### src/rtl/dht_sensor_reader.sv
// rtl/dht_sensor_reader.sv - single-wire DHT11/DHT22 reader with timeouts, checksum and auto-poll
// data_oe=1 means pull the pin low; the top level owns the open-drain buffer.
module dht_sensor_reader #(
   parameter int CLK_HZ        = 100_000_000,
   parameter int START11_US    = 18000,
   parameter int START22_US    = 1000,
   parameter int BIT_THRESH_US = 50,
   parameter int TIMEOUT_US    = 200,
   parameter int POLL_MS       = 0
) (
   input  logic        clk,
   input  logic        rst,
   input  logic        start,
   input  logic        mode,
   input  logic        data_in,
   output logic        data_oe,
   output logic        busy,
   output logic        valid,
   output logic        err,
   output logic [1:0]  err_code,
   output logic [15:0] hum,
   output logic [15:0] temp,
   output logic [39:0] raw
);
   localparam logic [31:0] START11_C = 32'(64'(START11_US) * 64'(CLK_HZ) / 64'd1_000_000);
   localparam logic [31:0] START22_C = 32'(64'(START22_US) * 64'(CLK_HZ) / 64'd1_000_000);
   localparam logic [31:0] THRESH_C  = 32'(64'(BIT_THRESH_US) * 64'(CLK_HZ) / 64'd1_000_000);
   localparam logic [31:0] TIMEOUT_C = 32'(64'(TIMEOUT_US) * 64'(CLK_HZ) / 64'd1_000_000);
   localparam logic [31:0] POLL_C    = 32'(64'(POLL_MS) * 64'(CLK_HZ) / 64'd1_000);
   // The synchroniser still shows the host's own low drive for a couple of cycles after release.
   localparam logic [31:0] SYNC_SETTLE = 32'd4;

   typedef enum logic [2:0] {
      IDLE, START_LOW, WAIT_RESP, RESP_LOW, RESP_HIGH, BIT_LOW, BIT_HIGH, CHECK
   } state_t;

   state_t      state, state_next;
   logic        sync1, sync2, sync3;
   logic        rise, fall;
   logic [31:0] cnt, poll_cnt;
   logic [39:0] shreg;
   logic [5:0]  idx;
   logic        mode_r;
   logic        poll_tick, launch, timeout, bit_val;
   logic        fail;
   logic [1:0]  fail_code;
   logic [7:0]  b0, b1, b2, b3, b4, csum;
   logic        csum_ok;
   logic [15:0] hum_calc, temp_calc, mag;

   assign rise      = sync2 & ~sync3;
   assign fall      = ~sync2 & sync3;
   assign timeout   = (cnt == TIMEOUT_C - 32'd1);
   assign poll_tick = (POLL_C != 32'd0) && (poll_cnt == POLL_C - 32'd1);
   assign launch    = start | poll_tick;
   assign bit_val   = (cnt > THRESH_C);

   always_comb begin
      b0      = shreg[39:32];
      b1      = shreg[31:24];
      b2      = shreg[23:16];
      b3      = shreg[15:8];
      b4      = shreg[7:0];
      csum    = b0 + b1 + b2 + b3;
      csum_ok = (csum == b4);
      if (mode_r) begin
         hum_calc  = {b0, b1};
         mag       = {1'b0, b2[6:0], b3};
         temp_calc = b2[7] ? -mag : mag;
      end else begin
         hum_calc  = {8'd0, b0} * 16'd10 + {8'd0, b1};
         mag       = {8'd0, b2} * 16'd10 + {9'd0, b3[6:0]};
         temp_calc = b3[7] ? -mag : mag;
      end
   end

   always_ff @(posedge clk) begin
      if (rst) state <= IDLE;
      else     state <= state_next;
   end

   always_comb begin
      state_next = state;
      fail       = 1'b0;
      fail_code  = 2'd0;
      case (state)
         IDLE:      if (launch) state_next = START_LOW;
         START_LOW: if (cnt == (mode_r ? START22_C : START11_C) - 32'd1) state_next = WAIT_RESP;
         WAIT_RESP: begin
            if (!sync2 && cnt >= SYNC_SETTLE) state_next = RESP_LOW;
            else if (timeout) begin fail = 1'b1; fail_code = 2'd1; end
         end
         RESP_LOW: begin
            if (rise) state_next = RESP_HIGH;
            else if (timeout) begin fail = 1'b1; fail_code = 2'd2; end
         end
         RESP_HIGH: begin
            if (fall) state_next = BIT_LOW;
            else if (timeout) begin fail = 1'b1; fail_code = 2'd2; end
         end
         BIT_LOW: begin
            if (rise) state_next = BIT_HIGH;
            else if (timeout) begin fail = 1'b1; fail_code = 2'd2; end
         end
         BIT_HIGH: begin
            if (fall) state_next = (idx == 6'd39) ? CHECK : BIT_LOW;
            else if (timeout) begin fail = 1'b1; fail_code = 2'd2; end
         end
         CHECK:   state_next = IDLE;
         default: state_next = IDLE;
      endcase
      if (fail) state_next = IDLE;
   end

   always_comb begin
      data_oe = (state == START_LOW);
      busy    = (state != IDLE);
   end

   always_ff @(posedge clk) begin
      if (rst) begin
         sync1    <= 1'b1;
         sync2    <= 1'b1;
         sync3    <= 1'b1;
         cnt      <= '0;
         poll_cnt <= '0;
         shreg    <= '0;
         idx      <= '0;
         mode_r   <= 1'b0;
         valid    <= 1'b0;
         err      <= 1'b0;
         err_code <= 2'd0;
         hum      <= '0;
         temp     <= '0;
         raw      <= '0;
      end else begin
         sync1    <= data_in;
         sync2    <= sync1;
         sync3    <= sync2;
         cnt      <= (state_next != state) ? 32'd0 : cnt + 32'd1;
         poll_cnt <= (state == IDLE && POLL_C != 32'd0) ? poll_cnt + 32'd1 : 32'd0;
         valid    <= 1'b0;
         err      <= 1'b0;
         if (state == IDLE && launch) mode_r <= mode;
         if (state == RESP_HIGH && fall) idx <= 6'd0;
         if (state == BIT_HIGH && fall) begin
            shreg <= {shreg[38:0], bit_val};
            idx   <= idx + 6'd1;
         end
         if (fail) begin
            err      <= 1'b1;
            err_code <= fail_code;
         end
         if (state == CHECK) begin
            if (csum_ok) begin
               valid    <= 1'b1;
               err_code <= 2'd0;
               raw      <= shreg;
               hum      <= hum_calc;
               temp     <= temp_calc;
            end else begin
               err      <= 1'b1;
               err_code <= 2'd3;
            end
         end
      end
   end
endmodule

### config.mk
export PLATFORM = ihp-sg13g2
export DESIGN_NAME = dht_sensor_reader
export DESIGN_NICKNAME = d
export VERILOG_FILES = /design/src/rtl/dht_sensor_reader.sv
export SDC_FILE = /design/constraint.sdc
export NUM_CORES = 1
export LEC_CHECK = 0
export ABC_AREA = 1
export BUFFER_PORTS_ARGS = -buffer_cell sg13g2_buf_1
export CORE_MARGIN = 20
export CORE_UTILIZATION = 55
export DETAILED_ROUTE_END_ITERATION = 7
export GPL_TIMING_DRIVEN = 0
export PLACE_DENSITY = 0.73
export SETUP_SLACK_MARGIN = 0.1
export SYNTH_ARGS = -nofsm -noshare
export SYNTH_HDL_FRONTEND = slang
export SYNTH_SLANG_ARGS = --single-unit
### constraint.sdc
create_clock -name clk -period 2.8 [get_ports clk]
set_input_delay 0.56 -clock clk [delete_from_list [all_inputs] [get_ports clk]]
set_output_delay 0.56 -clock clk [all_outputs]
set_load 0.03 [all_outputs]
# After elaboration in Yosys (flattened, before gate mapping)
# Index checks and enable logic that the tools add are counted.
# classes
n_reduce_logical	14
n_lt_le_gt_ge	2
n_bitwise	5
mux	35
n_addsub	10
n_mul	2
eq_ne	12
# ops
cell	count
two-way mux 16 bit	4
adder 32 x 1 -> 32 bit, second input constant	1
equality test 32 x 15 -> 1 bit, second input constant	1
equality test 32 bit	1
greater-or-equal comparator 32 x 3 -> 1 bit, second input constant	1
> comparator 32 x 13 -> 1 bit, second input constant	1
adder 8 bit	3
two-way mux 3 bit	8
one-hot mux 3 bit (8 select lines)	1
multiplier 8 x 3 -> 11 bit, second input constant	2
subtractor 21 x 1 -> 22 bit, second input constant	1
two-way mux 21 bit	1
negator 13 -> 16 bit	1
negator 15 -> 16 bit	1
two-way mux 2 bit	7
adder 12 x 7 -> 13 bit	1
adder 12 x 8 -> 13 bit	1
equality test 3 bit, second input constant	4
two-way mux 6 bit	2
two-way mux 1 bit	10
equality test 8 bit	1
OR reduction 2 bit	4
adder 6 x 1 -> 6 bit, second input constant	1
equality test 3 x 2 -> 1 bit, second input constant	2
other kinds (13)	20
# totals
in_bits	5
elab_cells	94
reg_bits	161
output_inout_bits	78

# Logic depth before layout (Yosys ltp)
# Gate-level depths: netlist of run 1.
# logic_depth
word_depth	8
mapped_depth	30

# Least setup slack after synthesis of run 1
# OpenSTA, ideal clock, no wires.
# synth_timing
path_type	reg2reg
from	register shreg[18]
to	register hum[0]
t_required_ns	2.681
path_buffers	5
stages_incl_launch_ff	27
path_slack_ns	0.672
synth_period_minus_slack_ns	2.128
arrival_ns	2.009
path_cell_list	dfrbpq_1 > buf_16 > inv_2 > nand2_2 > nand3_1 > nand2_1 > nand2_1 > nand3_1 > nand2_1 > nor2_1 > inv_2 > o21ai_1 > nand2_2 > nand2_2 > xnor2_1 > nand2b_1 > nand3_1 > nor2_2 > nor2b_2 > buf_8 > nand3_1 > buf_8 > inv_16 > buf_16 > buf_16 > nor2_2 > nor2_2
# synth_via
elab_chain_cells	4
# synth_lines
item	line_no	source
from (decl)	41	logic [39:0] shreg;
from (signal assigned)	147	shreg <= {shreg[38:0], bit_val};
adder 8 bit (2 in a row)	64	csum = b0 + b1 + b2 + b3;
equality test 8 bit	65	csum_ok = (csum == b4);
AND reduction 2 bit (no source line)	n/a	
to (signal assigned)	159	hum <= hum_calc;
to (decl)	21	output logic [15:0] hum,
# No other way between the ends.
# A chain may end at the register's enable or synchronous reset.

# Worst setup path in the final report of run 1
# layout_timing
from	register shreg[18]
to	register temp[15]
# layout_via
elab_chain_cells	5
word_cells_on_any_way	11
classes_between	add/sub (5); mul (1); eq/ne (1); mux (3); reduce/logical (1)
# layout_lines
item	line_no	source
multiplier 8 x 3 -> 11 bit	72	mag = {8'd0, b2} * 16'd10 + {9'd0, b3[6:0]};
adder 12 x 7 -> 13 bit	72	
negator 13 -> 16 bit	73	temp_calc = b3[7] ? -mag : mag;
two-way mux 16 bit	73	
two-way mux 16 bit	66	if (mode_r) begin
to (signal assigned)	160	temp <= temp_calc;
to (decl)	22	output logic [15:0] temp,
# Parallel ways exist; a longest one is shown, timed or not.

==> summary.md, run 1 <==
| Metric | Value |
|---|---|
| Yosys reg bits | between 150 and 200 |
| DIE HEIGHT | 225 µm |
| Max-cap violation count | 0 |
| Routed vias | 9,954 |
| Core Region | approximately 34,000 µm² |
| Tap cells | 0 |
| Worst-Skew Late Latency | 370 ps |
| Crit path capture type | register |
| Critical path class | reg -> reg |
| Hold WC Path Type | reg -> reg |
| DR vias/cell | 5.59 |
| Die area | 50,800 µm² |
| Syn avg cell area | 13.7 µm² |
| Max VDD drop | 11,700 µV |
| Fillers | 1,655 |
| Max stage delay cell, worst path | dfrbpq_2 |
| Buffers and inverters on the worst path | 11 |
| Min Tclk post-route | between 2000 and 3000 ps |
| Number of iterations in the first detailed-routing pass | 7 |
| GRT Util Overall | 0.106 |
| # diodes | 0 |
| Cell area after layout | 23,400 µm² |
| P&R area growth vs syn | 23.7% |
| Rel. slew slack | 0.887 |
| CTS clk-pin slew, worst paths | 30 ps |
| Clock Path Buffers | 3 |
| Detailed Place HPWL | 31.9 mm |
| Synthesized instance count | 1,383 |
| Final ANT Viol Nets | 0 |
| IO Pins | 83 |
| Register-to-Register Setup Slack | about 130 ps |
| Fraction of layout cells with a size suffix above 1 | 0.111 |
| Placed cell areas | 21,100 µm² |
| # H-tree levels | 5 |
| Unrepaired setup endpoints after global routing | true |
| Final setup fails | 0 |
| Drt drc | 0 |
| Vias in the first global route | 9,760 |
| Sequential share of the synthesized area | 0.412 |
| Drt total wl | 41.2 mm |
| Most common cell on crit path | nand2_2 |
| CTS Sinks | 159 |
| First-pass GRT wire length | 63.5 mm |
| Commonest non-fill, non-tap cell in the layout | buf_1 |
| Max Clock Freq | 375 MHz |
| Layout net count | 1,787 |
| Gpl congestion | 0.511 |
| DR WL/cell | about 23 µm |
| CP max FO | 8 |
| Mapped cell area | ~19,000 µm² |
| Iteration-0 DRC Markers | roughly 640 |
| CTS tree | built |
| CP Depth | 33 |
| Critical Path AT | around 2900 ps |
| Final hold vios | 0 |
| Yosys warns | 1 |
| CP startpoint kind | register |
| Max incr delay on CP | about 190 ps |
| Worst Path Required | 3050 ps |
| Status | finished, violations left |
| Leakage power | 774 nW |
| Worst R2R Path Depth | 33 |
| Grt total ovfl | 0 |
| Clock Skews | 6.80 ps |
| Violated checks | max-fanout violations |
| Root Driver | buf_8 |
| Most frequent cells in the layout | 229 x buf_1, 196 x nor2_1, 194 x nand2_1, 159 x tiehi, 156 x dfrbpq_1 |
| Worst-margin pin slew | around 280 ps |
| Die Wd | 225 µm |
| # rows | 48 |
| Fin. max-slew vios | 0 |
| CP delay by family, top | simple AND/OR/NAND/NOR gates |
| Distinct cells, synth | 36 |
| Max-fanout violation count | 1 |
| Initial antenna violation count | 0 |
| TritonCTS Buffers | 49 |
| Hold Crit Depth | 1 |
| Power Density | 244 nW/µm² |
| Number of I/O port buffers | 82 |
| Tcrit/Tclk final | 0.952 |
| Hold Slack | 271 ps |
| Starting Density | 0.564 |
| Pin count of the biggest net entering global routing | 17 |
==> stage by stage <==
| step | TNS, ps | power [mW] | util | cells | worst slack [ps] |
|---|---|---|---|---|---|
| detailed placement | -13860 | 3.24 | 0.630 | 1688 | -672 |
| global placement | 0 | 3.23 | 0.616 | 1623 | 377 |
| finish | 0 | 5.70 | 0.698 | 1781 | 135 |
| CTS | 0 | 5.72 | 0.681 | 1749 | 112 |
| floorplan | 0 | 3.20 | - | 1541 | 672 |
| global route | -204 | 5.85 | 0.698 | 1781 | -92.7 |
==> logic make-up after synthesis <==
group / after synthesis / synth area share
and+or+nand+nor: 702 / 0.309
buffers and inverters: 228 / 0.111
DFF: 159 / 0.412
other: 1 / 0.000384
AOI/OAI and AO/OA: 212 / 0.106
xor gates and xnor gates: 81 / 0.0622
==> final timing paths <==
kind                                start       end
worst min-delay path                sync1     sync2
worst max register to register  shreg[18]  temp[15]
worst max-delay path            shreg[18]  temp[15]
worst min register to register      sync1     sync2
==> sequential cells by signal, indices dropped and copies added, names as in the netlist <==
register  flops
err_code      2
state         3
cnt          32
raw          38
idx           6
hum          16
mode_r        1
err           1
sync3         1
shreg        40
valid         1
sync1         1
temp         16
sync2         1
==> power breakdown <==
| group | internal [mW] | switching, mW | total, mW |
|---|---|---|---|
| sequential | 3.08 | 0.00301 | 3.08 |
| combinational | 0.0331 | 0.106 | 0.140 |
| clock | 1.69 | 0.785 | 2.48 |
==> repair_timing <==
item / CTS / global route
resized for setup: 27 / 51
setup buffers: 11 / 32
hold buffers: 0 / 0
endpoints found under the hold margin: 0 / 0
pin swaps: 16 / 28
endpoints found under the setup margin: 72 / 96
gates cloned: 0 / 0
==> cells in the mapped netlist, drive strengths merged <==
library cell / n / area share
a21oi: 112 / 0.054
xnor2: 57 / 0.044
a21o: 2 / 0.0013
inv: 133 / 0.041
o21ai: 74 / 0.036
buf: 95 / 0.069
a221oi: 3 / 0.0023
and2: 5 / 0.0024
tiehi: 1 / 0.00038
or2: 5 / 0.0024
nor2: 228 / 0.093
dfrbpq: 159 / 0.41
and3: 1 / 0.00067
a22oi: 21 / 0.012
nand3b: 4 / 0.0027
nand3: 107 / 0.051
nor2b: 22 / 0.011
xor2: 24 / 0.018
nand4: 21 / 0.012
nand2b: 29 / 0.014
nand2: 222 / 0.090
nor3: 48 / 0.023
nor4: 10 / 0.0069
==> cell type report <==
class | instances | area (µm²) | area share
Inverter | 133 | 795 | 0.0340
Sequential cell | 159 | 7790 | 0.333
Clock inverter | 1 | 5.44 | 0.000233
Timing Repair Buffer | 190 | 1730 | 0.0740
Buffer | 95 | 1310 | 0.0558
Multi-Input combinational cell | 995 | 9110 | 0.389
Tie cell | 159 | 1150 | 0.0493
Clock buffer | 49 | 1500 | 0.0643
==> layer usage <==
metal / up-vias / wire, µm / share of wire / GRT usage
Metal1: 5236 / - / - / -
Metal2: 4375 / 21200 / 0.51 / 0.267
Metal3: 340 / 17900 / 0.43 / 0.166
Metal4: 3 / 2160 / 0.052 / 0.00327
Metal5: - / 3 / 0.000073 / 0
Power figures use the tool's default switching activity.
==> run 2: changes to the inputs <==
==> constraint.sdc (replaced) <==
create_clock -name clk -period 3.2 [get_ports clk]
set_input_delay 0.64 -clock clk [delete_from_list [all_inputs] [get_ports clk]]
set_output_delay 0.64 -clock clk [all_outputs]
set_load 0.03 [all_outputs]
==> run 2 against run 1 <==
Effect of this change:
- the flow still finishes with violations (max-fanout violations)
- via count decreased by 2.4%
- final area decreased by 2.9%
- core utilization decreased by 2.0 points
- final cell count decreased by 2.1%
- critical path depth decreased by 3
- worst setup slack improved by 210 ps
- clock-buffer cell count unchanged
- global-route usage decreased by 0.11 points
- clock skew decreased by 0.80 ps
- fmax decreased by 6.7%
- non-clock buffer count decreased by 38
==> summary.md, run 2 (synthesized netlist as in run 1, its figures left out) <==
| Metric | Value |
|---|---|
| Most frequent cells in the layout | 206 x buf_1, 199 x nand2_1, 198 x nor2_1, 159 x dfrbpq_1, 159 x tiehi |
| Switching power | about 0.8 mW |
| Crit path capture type | register |
| Drt total wl | 40.0 mm |
| CTS Sinks | 159 |
| Fillers | 1,733 |
| Drt drc | 0 |
| Register-to-Register Setup Slack | 340 ps |
| Worst-Skew Late Latency | ~370 ps |
| WL Metal2 | 20.0 mm |
| Iteration-0 DRC Markers | 511 |
| Max stage delay cell, worst path | dfrbpq_1 |
| Reg with most FFs | shreg |
| CP startpoint kind | register |
| R2R Path End | hum[4] |
| Vias in the first global route | 9,670 |
| Power Density | 219 nW/µm² |
| CTS clk-pin slew, worst paths | roughly 30 ps |
| TritonCTS Buffers | just under 50 |
| Worst Setup Slack post-DPL | -272 ps |
| Pin count of the biggest net entering global routing | 17 |
| Switching Fraction | 0.156 |
| Dpl cells | 1,688 |
| Violated checks | max-fanout violations |
| Detailed Place HPWL | 31.9 mm |
| Fraction of layout cells with a size suffix above 1 | 0.0918 |
| Fin. max-slew vios | 0 |
| Max incr delay on CP | ~180 ps |
| Final hold vios | 0 |
| DR vias/cell | approximately 5.6 |
| Most common cell on crit path | nand2_2 |
| Metal3 WL | 17.6 mm |
| Core Region | 33,500 µm² |
| CTS tree | built |
| Reg2reg start | shreg[16] |
| Number of I/O port buffers | 82 |
| Power consumption | 4.98 mW |
| Grt total ovfl | 0 |
| Min Tclk post-route | 2860 ps |
| Max-fanout violation count | 1 |
| Worst Path Required | 3450 ps |
| GRT Util Overall | 0.105 |
| IO Pins | 83 |
| Worst-margin pin slew | 268 ps |
| Starting Density | 0.564 |
| Layout Cells excl Fill | 1,743 |
| Worst hold endpoint | sync2 |
| DIE HEIGHT | 225 µm |
| Max VDD drop | 10,300 µV |
| DR WL Metal4 | approximately 2.3 mm |
| P&R area growth vs syn | 20.2% |
| Max-cap violation count | 0 |
| Die area | approximately 51,000 µm² |
| Hold Crit Depth | 1 |
| Tap cells | 0 |
| # rows | 48 |
| Critical path class | reg -> reg |
| DR WL/cell | 22.9 µm |
| Commonest non-fill, non-tap cell in the layout | buf_1 |
| Clock Path Buffers | 3 |
| Gate power share | 0.024 |
| Routed vias | 9,718 |
| Worst Hold Launch | sync1 |
| Status | finished, violations left |
| CP max FO | 8 |
| Rel. slew slack | 0.893 |
| Worst R2R Path Depth | 30 |
| Multi-input gate area | 9030 µm² |
| Final Util | 0.678 |
| # H-tree levels | 5 |
| Hold WC Path Type | reg -> reg |
| Worst setup margin | 343 ps |
| # diodes | 0 |
| Gpl congestion | 0.511 |
| Clock Skews | between 5 and 6 ps |
| Root Driver | buf_8 |
| Tcrit/Tclk final | 0.893 |
| Final ANT Viol Nets | 0 |
| FF+latch area | 7790 µm² |
| Leakage power | 795 nW |
| Number of flip-flops in the largest register | 40 |
| Critical Path AT | between 3000 and 4000 ps |
| Number of iterations in the first detailed-routing pass | 5 |
| Final setup fails | 0 |
| Layout net count | 1,749 |
| Unrepaired setup endpoints after global routing | false |
| Sequential power share | 0.541 |
| Die Wd | around 230 µm |
| Max Clock Freq | between 300 and 400 MHz |
| Internal | 4.21 mW |
| Largest registers | shreg: 40 flops, raw: 38 flops, cnt: 32 flops |
| First-pass GRT wire length | ~63 mm |
| Initial antenna violation count | 0 |
| Clock power share | 0.434 |
[run 2: final cells by class]
cell class	instances	area share
clock buffer	49	0.0662
clock inverter	1	0.000240
buffer	95	0.0575
multi-input combinational	995	0.397
sequential	159	0.343
inverter	133	0.0345
tie	159	0.0508
timing repair buffer	152	0.0507
[run 2: how the worst max path moves through the flow]
stage | from | endpoint | slack [ps] | cells after the start
after floorplan | shreg[18] | hum[0] | 1070 | 26
after global placement | shreg[18] | temp[13] | 780 | 27
after detailed placement | shreg[18] | hum[4] | -270 | 30
after CTS | shreg[18] | hum[4] | 120 | 32
after global routing | shreg[19] | raw[3] | 100 | 24
final | shreg[16] | hum[4] | 340 | 30
[run 2: metal layers]
metal   part of all wire  up-vias  global-route usage
Metal3              0.44      332               0.165
Metal5            0.0018        -                   0
Metal1                 -     5158                   -
Metal2              0.50     4221               0.264
Metal4             0.057        7             0.00250
[run 2: per-stage QoR]
| stage | TNS, ps | hold slack, ps | cell area [µm²] |
|---|---|---|---|
| 3_5_place_dp | -2100 | 266 | 21100 |
| 5_1_grt | 0 | 290 | 22700 |
| 3_3_place_gp | 0 | 254 | 20700 |
| 2_1_floorplan | 0 | 253 | 20100 |
| 4_1_cts | 0 | 273 | 22600 |
| 6_report | 0 | 271 | 22700 |
[run 2: power by group through the flow]
stage          registers (mW)  clock network, mW  logic (mW)
3_5_place_dp             2.72                  0       0.118
4_1_cts                  2.70               2.19       0.119
6_report                 2.70               2.17       0.121
2_1_floorplan            2.72                  0      0.0763
5_1_grt                  2.70               2.28       0.138
3_3_place_gp             2.72                  0       0.105
[run 2: what timing repair did]
item / in CTS / in global routing
setup buffers: 0 / 5
resized for setup: 6 / 8
pin swaps: 0 / 7
setup endpoints to repair: 16 / 43
hold buffers: 0 / 0
[run 2: critical path, delay by kind of cell (launching register included)]
kind,cells,cell delay [ps]
flops,1,180
buf+inv,11,960
simple gates,17,1270
xor+xnor,1,130
compound gates,1,180
==> run 3: changes to the inputs <==
==> constraint.sdc (replaced) <==
create_clock -name clk -period 3.3 [get_ports clk]
set_input_delay 0.66 -clock clk [delete_from_list [all_inputs] [get_ports clk]]
set_output_delay 0.66 -clock clk [all_outputs]
set_load 0.03 [all_outputs]
==> run 3 against run 2 <==
Effect of this change:
- the run still ends with max-fanout violations unresolved
- final area is 0.21% lower
- combinational power is 3% lower
- worst setup slack worse by 12 ps
- hold slack stayed put
- die area stayed put
- clock power is 3% lower
- global-route usage hardly changed
- flip-flop and latch count stayed put
- first-iteration DRC count is 0.20% lower
- critical path type unchanged
- highest routed layer unchanged
==> summary.md, run 3 (synthesized netlist as in run 1, its figures left out) <==
| Metric | Value |
|---|---|
| Critical Path AT | 3220 ps |
| Die Wd | roughly 230 µm |
| Gpl congestion | between 0.5 and 0.6 |
| Worst setup margin | 331 ps |
| CTS clk-pin slew, worst paths | 30 ps |
| CP startpoint kind | register |
| Max stage delay cell, worst path | o21ai_1 |
| Max incr delay on CP | 190 ps |
| Worst Hold Launch | sync1 |
| DR WL/cell | about 23 µm |
| Layout net count | 1,746 |
| Gate power share | 0.024 |
| Power Density | 213 nW/µm² |
| Worst hold endpoint | sync2 |
| Worst-Skew Late Latency | about 370 ps |
| # H-tree levels | 5 |
| DR vias/cell | 5.59 |
| CP startpoint | shreg[16] |
| Clock Skews | 6.36 ps |
| Vias in the first global route | 9,670 |
| Worst Setup Slack post-DPL | -172 ps |
| Sequential power share | 0.541 |
| Pin count of the biggest net entering global routing | 17 |
| Max Clock Freq | 337 MHz |
| Worst Path Required | 3550 ps |
| Unrepaired setup endpoints after global routing | false |
| Most frequent cells in the layout | 203 x buf_1, 199 x nand2_1, 198 x nor2_1, 159 x dfrbpq_1, 159 x tiehi |
| Commonest non-fill, non-tap cell in the layout | buf_1 |
| Switching power | 0.756 mW |
| Routed vias | 9,732 |
| # rows | 48 |
| Min Tclk post-route | 2970 ps |
| Final setup fails | 0 |
| Worst R2R Path Depth | 30 |
| Power consumption | approximately 4.8 mW |
| Clock power share | 0.435 |
| Tap cells | 0 |
| Core Region | 33,500 µm² |
| Final ANT Viol Nets | 0 |
| Root Driver | buf_8 |
| Internal | 4.08 mW |
| Status | finished, violations left |
| Starting Density | 0.564 |
| CP max FO | 8 |
| Metal4 Use GR | 0.00250 |
| Fin. max-slew vios | 0 |
| Crit path capture type | register |
| Largest registers | shreg: 40 flops, raw: 38 flops, cnt: 32 flops |
| CTS tree | built |
| Drt drc | 0 |
| TritonCTS Buffers | between 40 and 50 |
| Number of iterations in the first detailed-routing pass | 5 |
| Die area | 50,800 µm² |
| Most common cell on crit path | nand2_2 |
| Reg with most FFs | shreg |
| Switching Fraction | 0.156 |
| Iteration-0 DRC Markers | 510 |
| Initial antenna violation count | 0 |
| # diodes | 0 |
| Reg2reg start | shreg[16] |
| DIE HEIGHT | 225 µm |
| Fraction of layout cells with a size suffix above 1 | 0.0920 |
| Critical path class | reg -> reg |
| Number of I/O port buffers | 82 |
| Max-fanout violation count | 1 |
| Rel. slew slack | 0.894 |
| Dpl cells | 1,688 |
| Clock Path Buffers | 3 |
| Violated checks | max-fanout violations |
| Max VDD drop | around 10000 µV |
| GRT Util Overall | 0.105 |
| R2R Path End | hum[4] |
| GR Util Metal2 | 0.264 |
| Most Crowded Layer GR | Metal2 |
| Max-cap violation count | 0 |
| Number of flip-flops in the largest register | 40 |
| Layout Cells excl Fill | 1,740 |
| Hold Crit Depth | 1 |
| Detailed Place HPWL | 31.9 mm |
| Worst-margin pin slew | 265 ps |
| Hold WC Path Type | reg -> reg |
| CTS Sinks | approximately 160 |
| IO Pins | 83 |
| Final hold vios | 0 |
| Tcrit/Tclk final | 0.900 |
| GR Util Metal3 | 0.165 |
| Drt total wl | 39.8 mm |
| First-pass GRT wire length | 62.8 mm |
| P&R area growth vs syn | 19.9% |
| Grt total ovfl | 0 |
| Leakage power | 798 nW |
| Cts hold-fix bufs | 0 |
| Fillers | between 1,500 and 2,000 |
| Register-to-Register Setup Slack | around 330 ps |
## run 3: cell count changes in the layout (fill, tap and decap cells not counted), sizes merged
cell | before | now
buf | 296 | 293
## run 3: per-stage QoR
| step | hold WS (ps) | instance area, µm² | setup TNS, ps | utilization |
|---|---|---|---|---|
| 4_1_cts | 273 | 22600 | 0 | 0.675 |
| 3_3_place_gp | 254 | 20700 | 0 | 0.616 |
| 2_1_floorplan | 253 | 20100 | 0 | - |
| 6_report | 271 | 22700 | 0 | 0.676 |
| 3_5_place_dp | 266 | 21100 | -1300 | 0.630 |
| 5_1_grt | 290 | 22700 | 0 | 0.676 |
## run 3: area by class of cell
class	count	area (µm²)	area share
repair buffers	149	1100	0.0487
multi-input cells	995	9030	0.398
flip-flops and latches	159	7790	0.344
tie cells	159	1150	0.0509
inverters	133	784	0.0346
clock inverters	1	5.44	0.000240
clock buffers	49	1500	0.0663
plain buffers	95	1310	0.0576
## run 3: worst max-delay path by stage
stage               end  slack, ps
5_1_grt        temp[13]        110
4_1_cts          hum[4]        160
6_report         hum[4]        330
2_1_floorplan    hum[0]       1170
3_5_place_dp     hum[4]       -170
3_3_place_gp   temp[13]        880
## run 3: power by group through the flow
| stage | registers [mW] | logic (mW) | clock network [mW] |
|---|---|---|---|
| after global routing | 2.61 | 0.134 | 2.22 |
| after floorplan | 2.64 | 0.0740 | 0 |
| after global placement | 2.64 | 0.101 | 0 |
| final | 2.62 | 0.117 | 2.10 |
| after CTS | 2.62 | 0.115 | 2.12 |
| after detailed placement | 2.64 | 0.114 | 0 |
## run 3: critical path: cells and delay by family, from the launching register on
family | cells | cell delay (ps)
AND/OR/NAND/NOR | 17 | 1280
buffers and inverters | 11 | 1060
AO/OA/AOI/OAI | 1 | 190
flip-flops | 1 | 180
XOR/XNOR | 1 | 140
## run 3: per-layer routing
| layer | share of wire | routed length, µm |
|---|---|---|
| Metal3 | 0.44 | 17500 |
| Metal2 | 0.50 | 20000 |
| Metal4 | 0.056 | 2250 |
| Metal5 | 0.0027 | 109 |
## run 3: what timing repair did
item | in CTS | in global routing
endpoints found under the hold margin | 0 | 0
setup buffers | 0 | 2
resized for setup | 5 | 5
pin swaps | 0 | 5
cloned | 0 | 0
endpoints found under the setup margin | 8 | 16
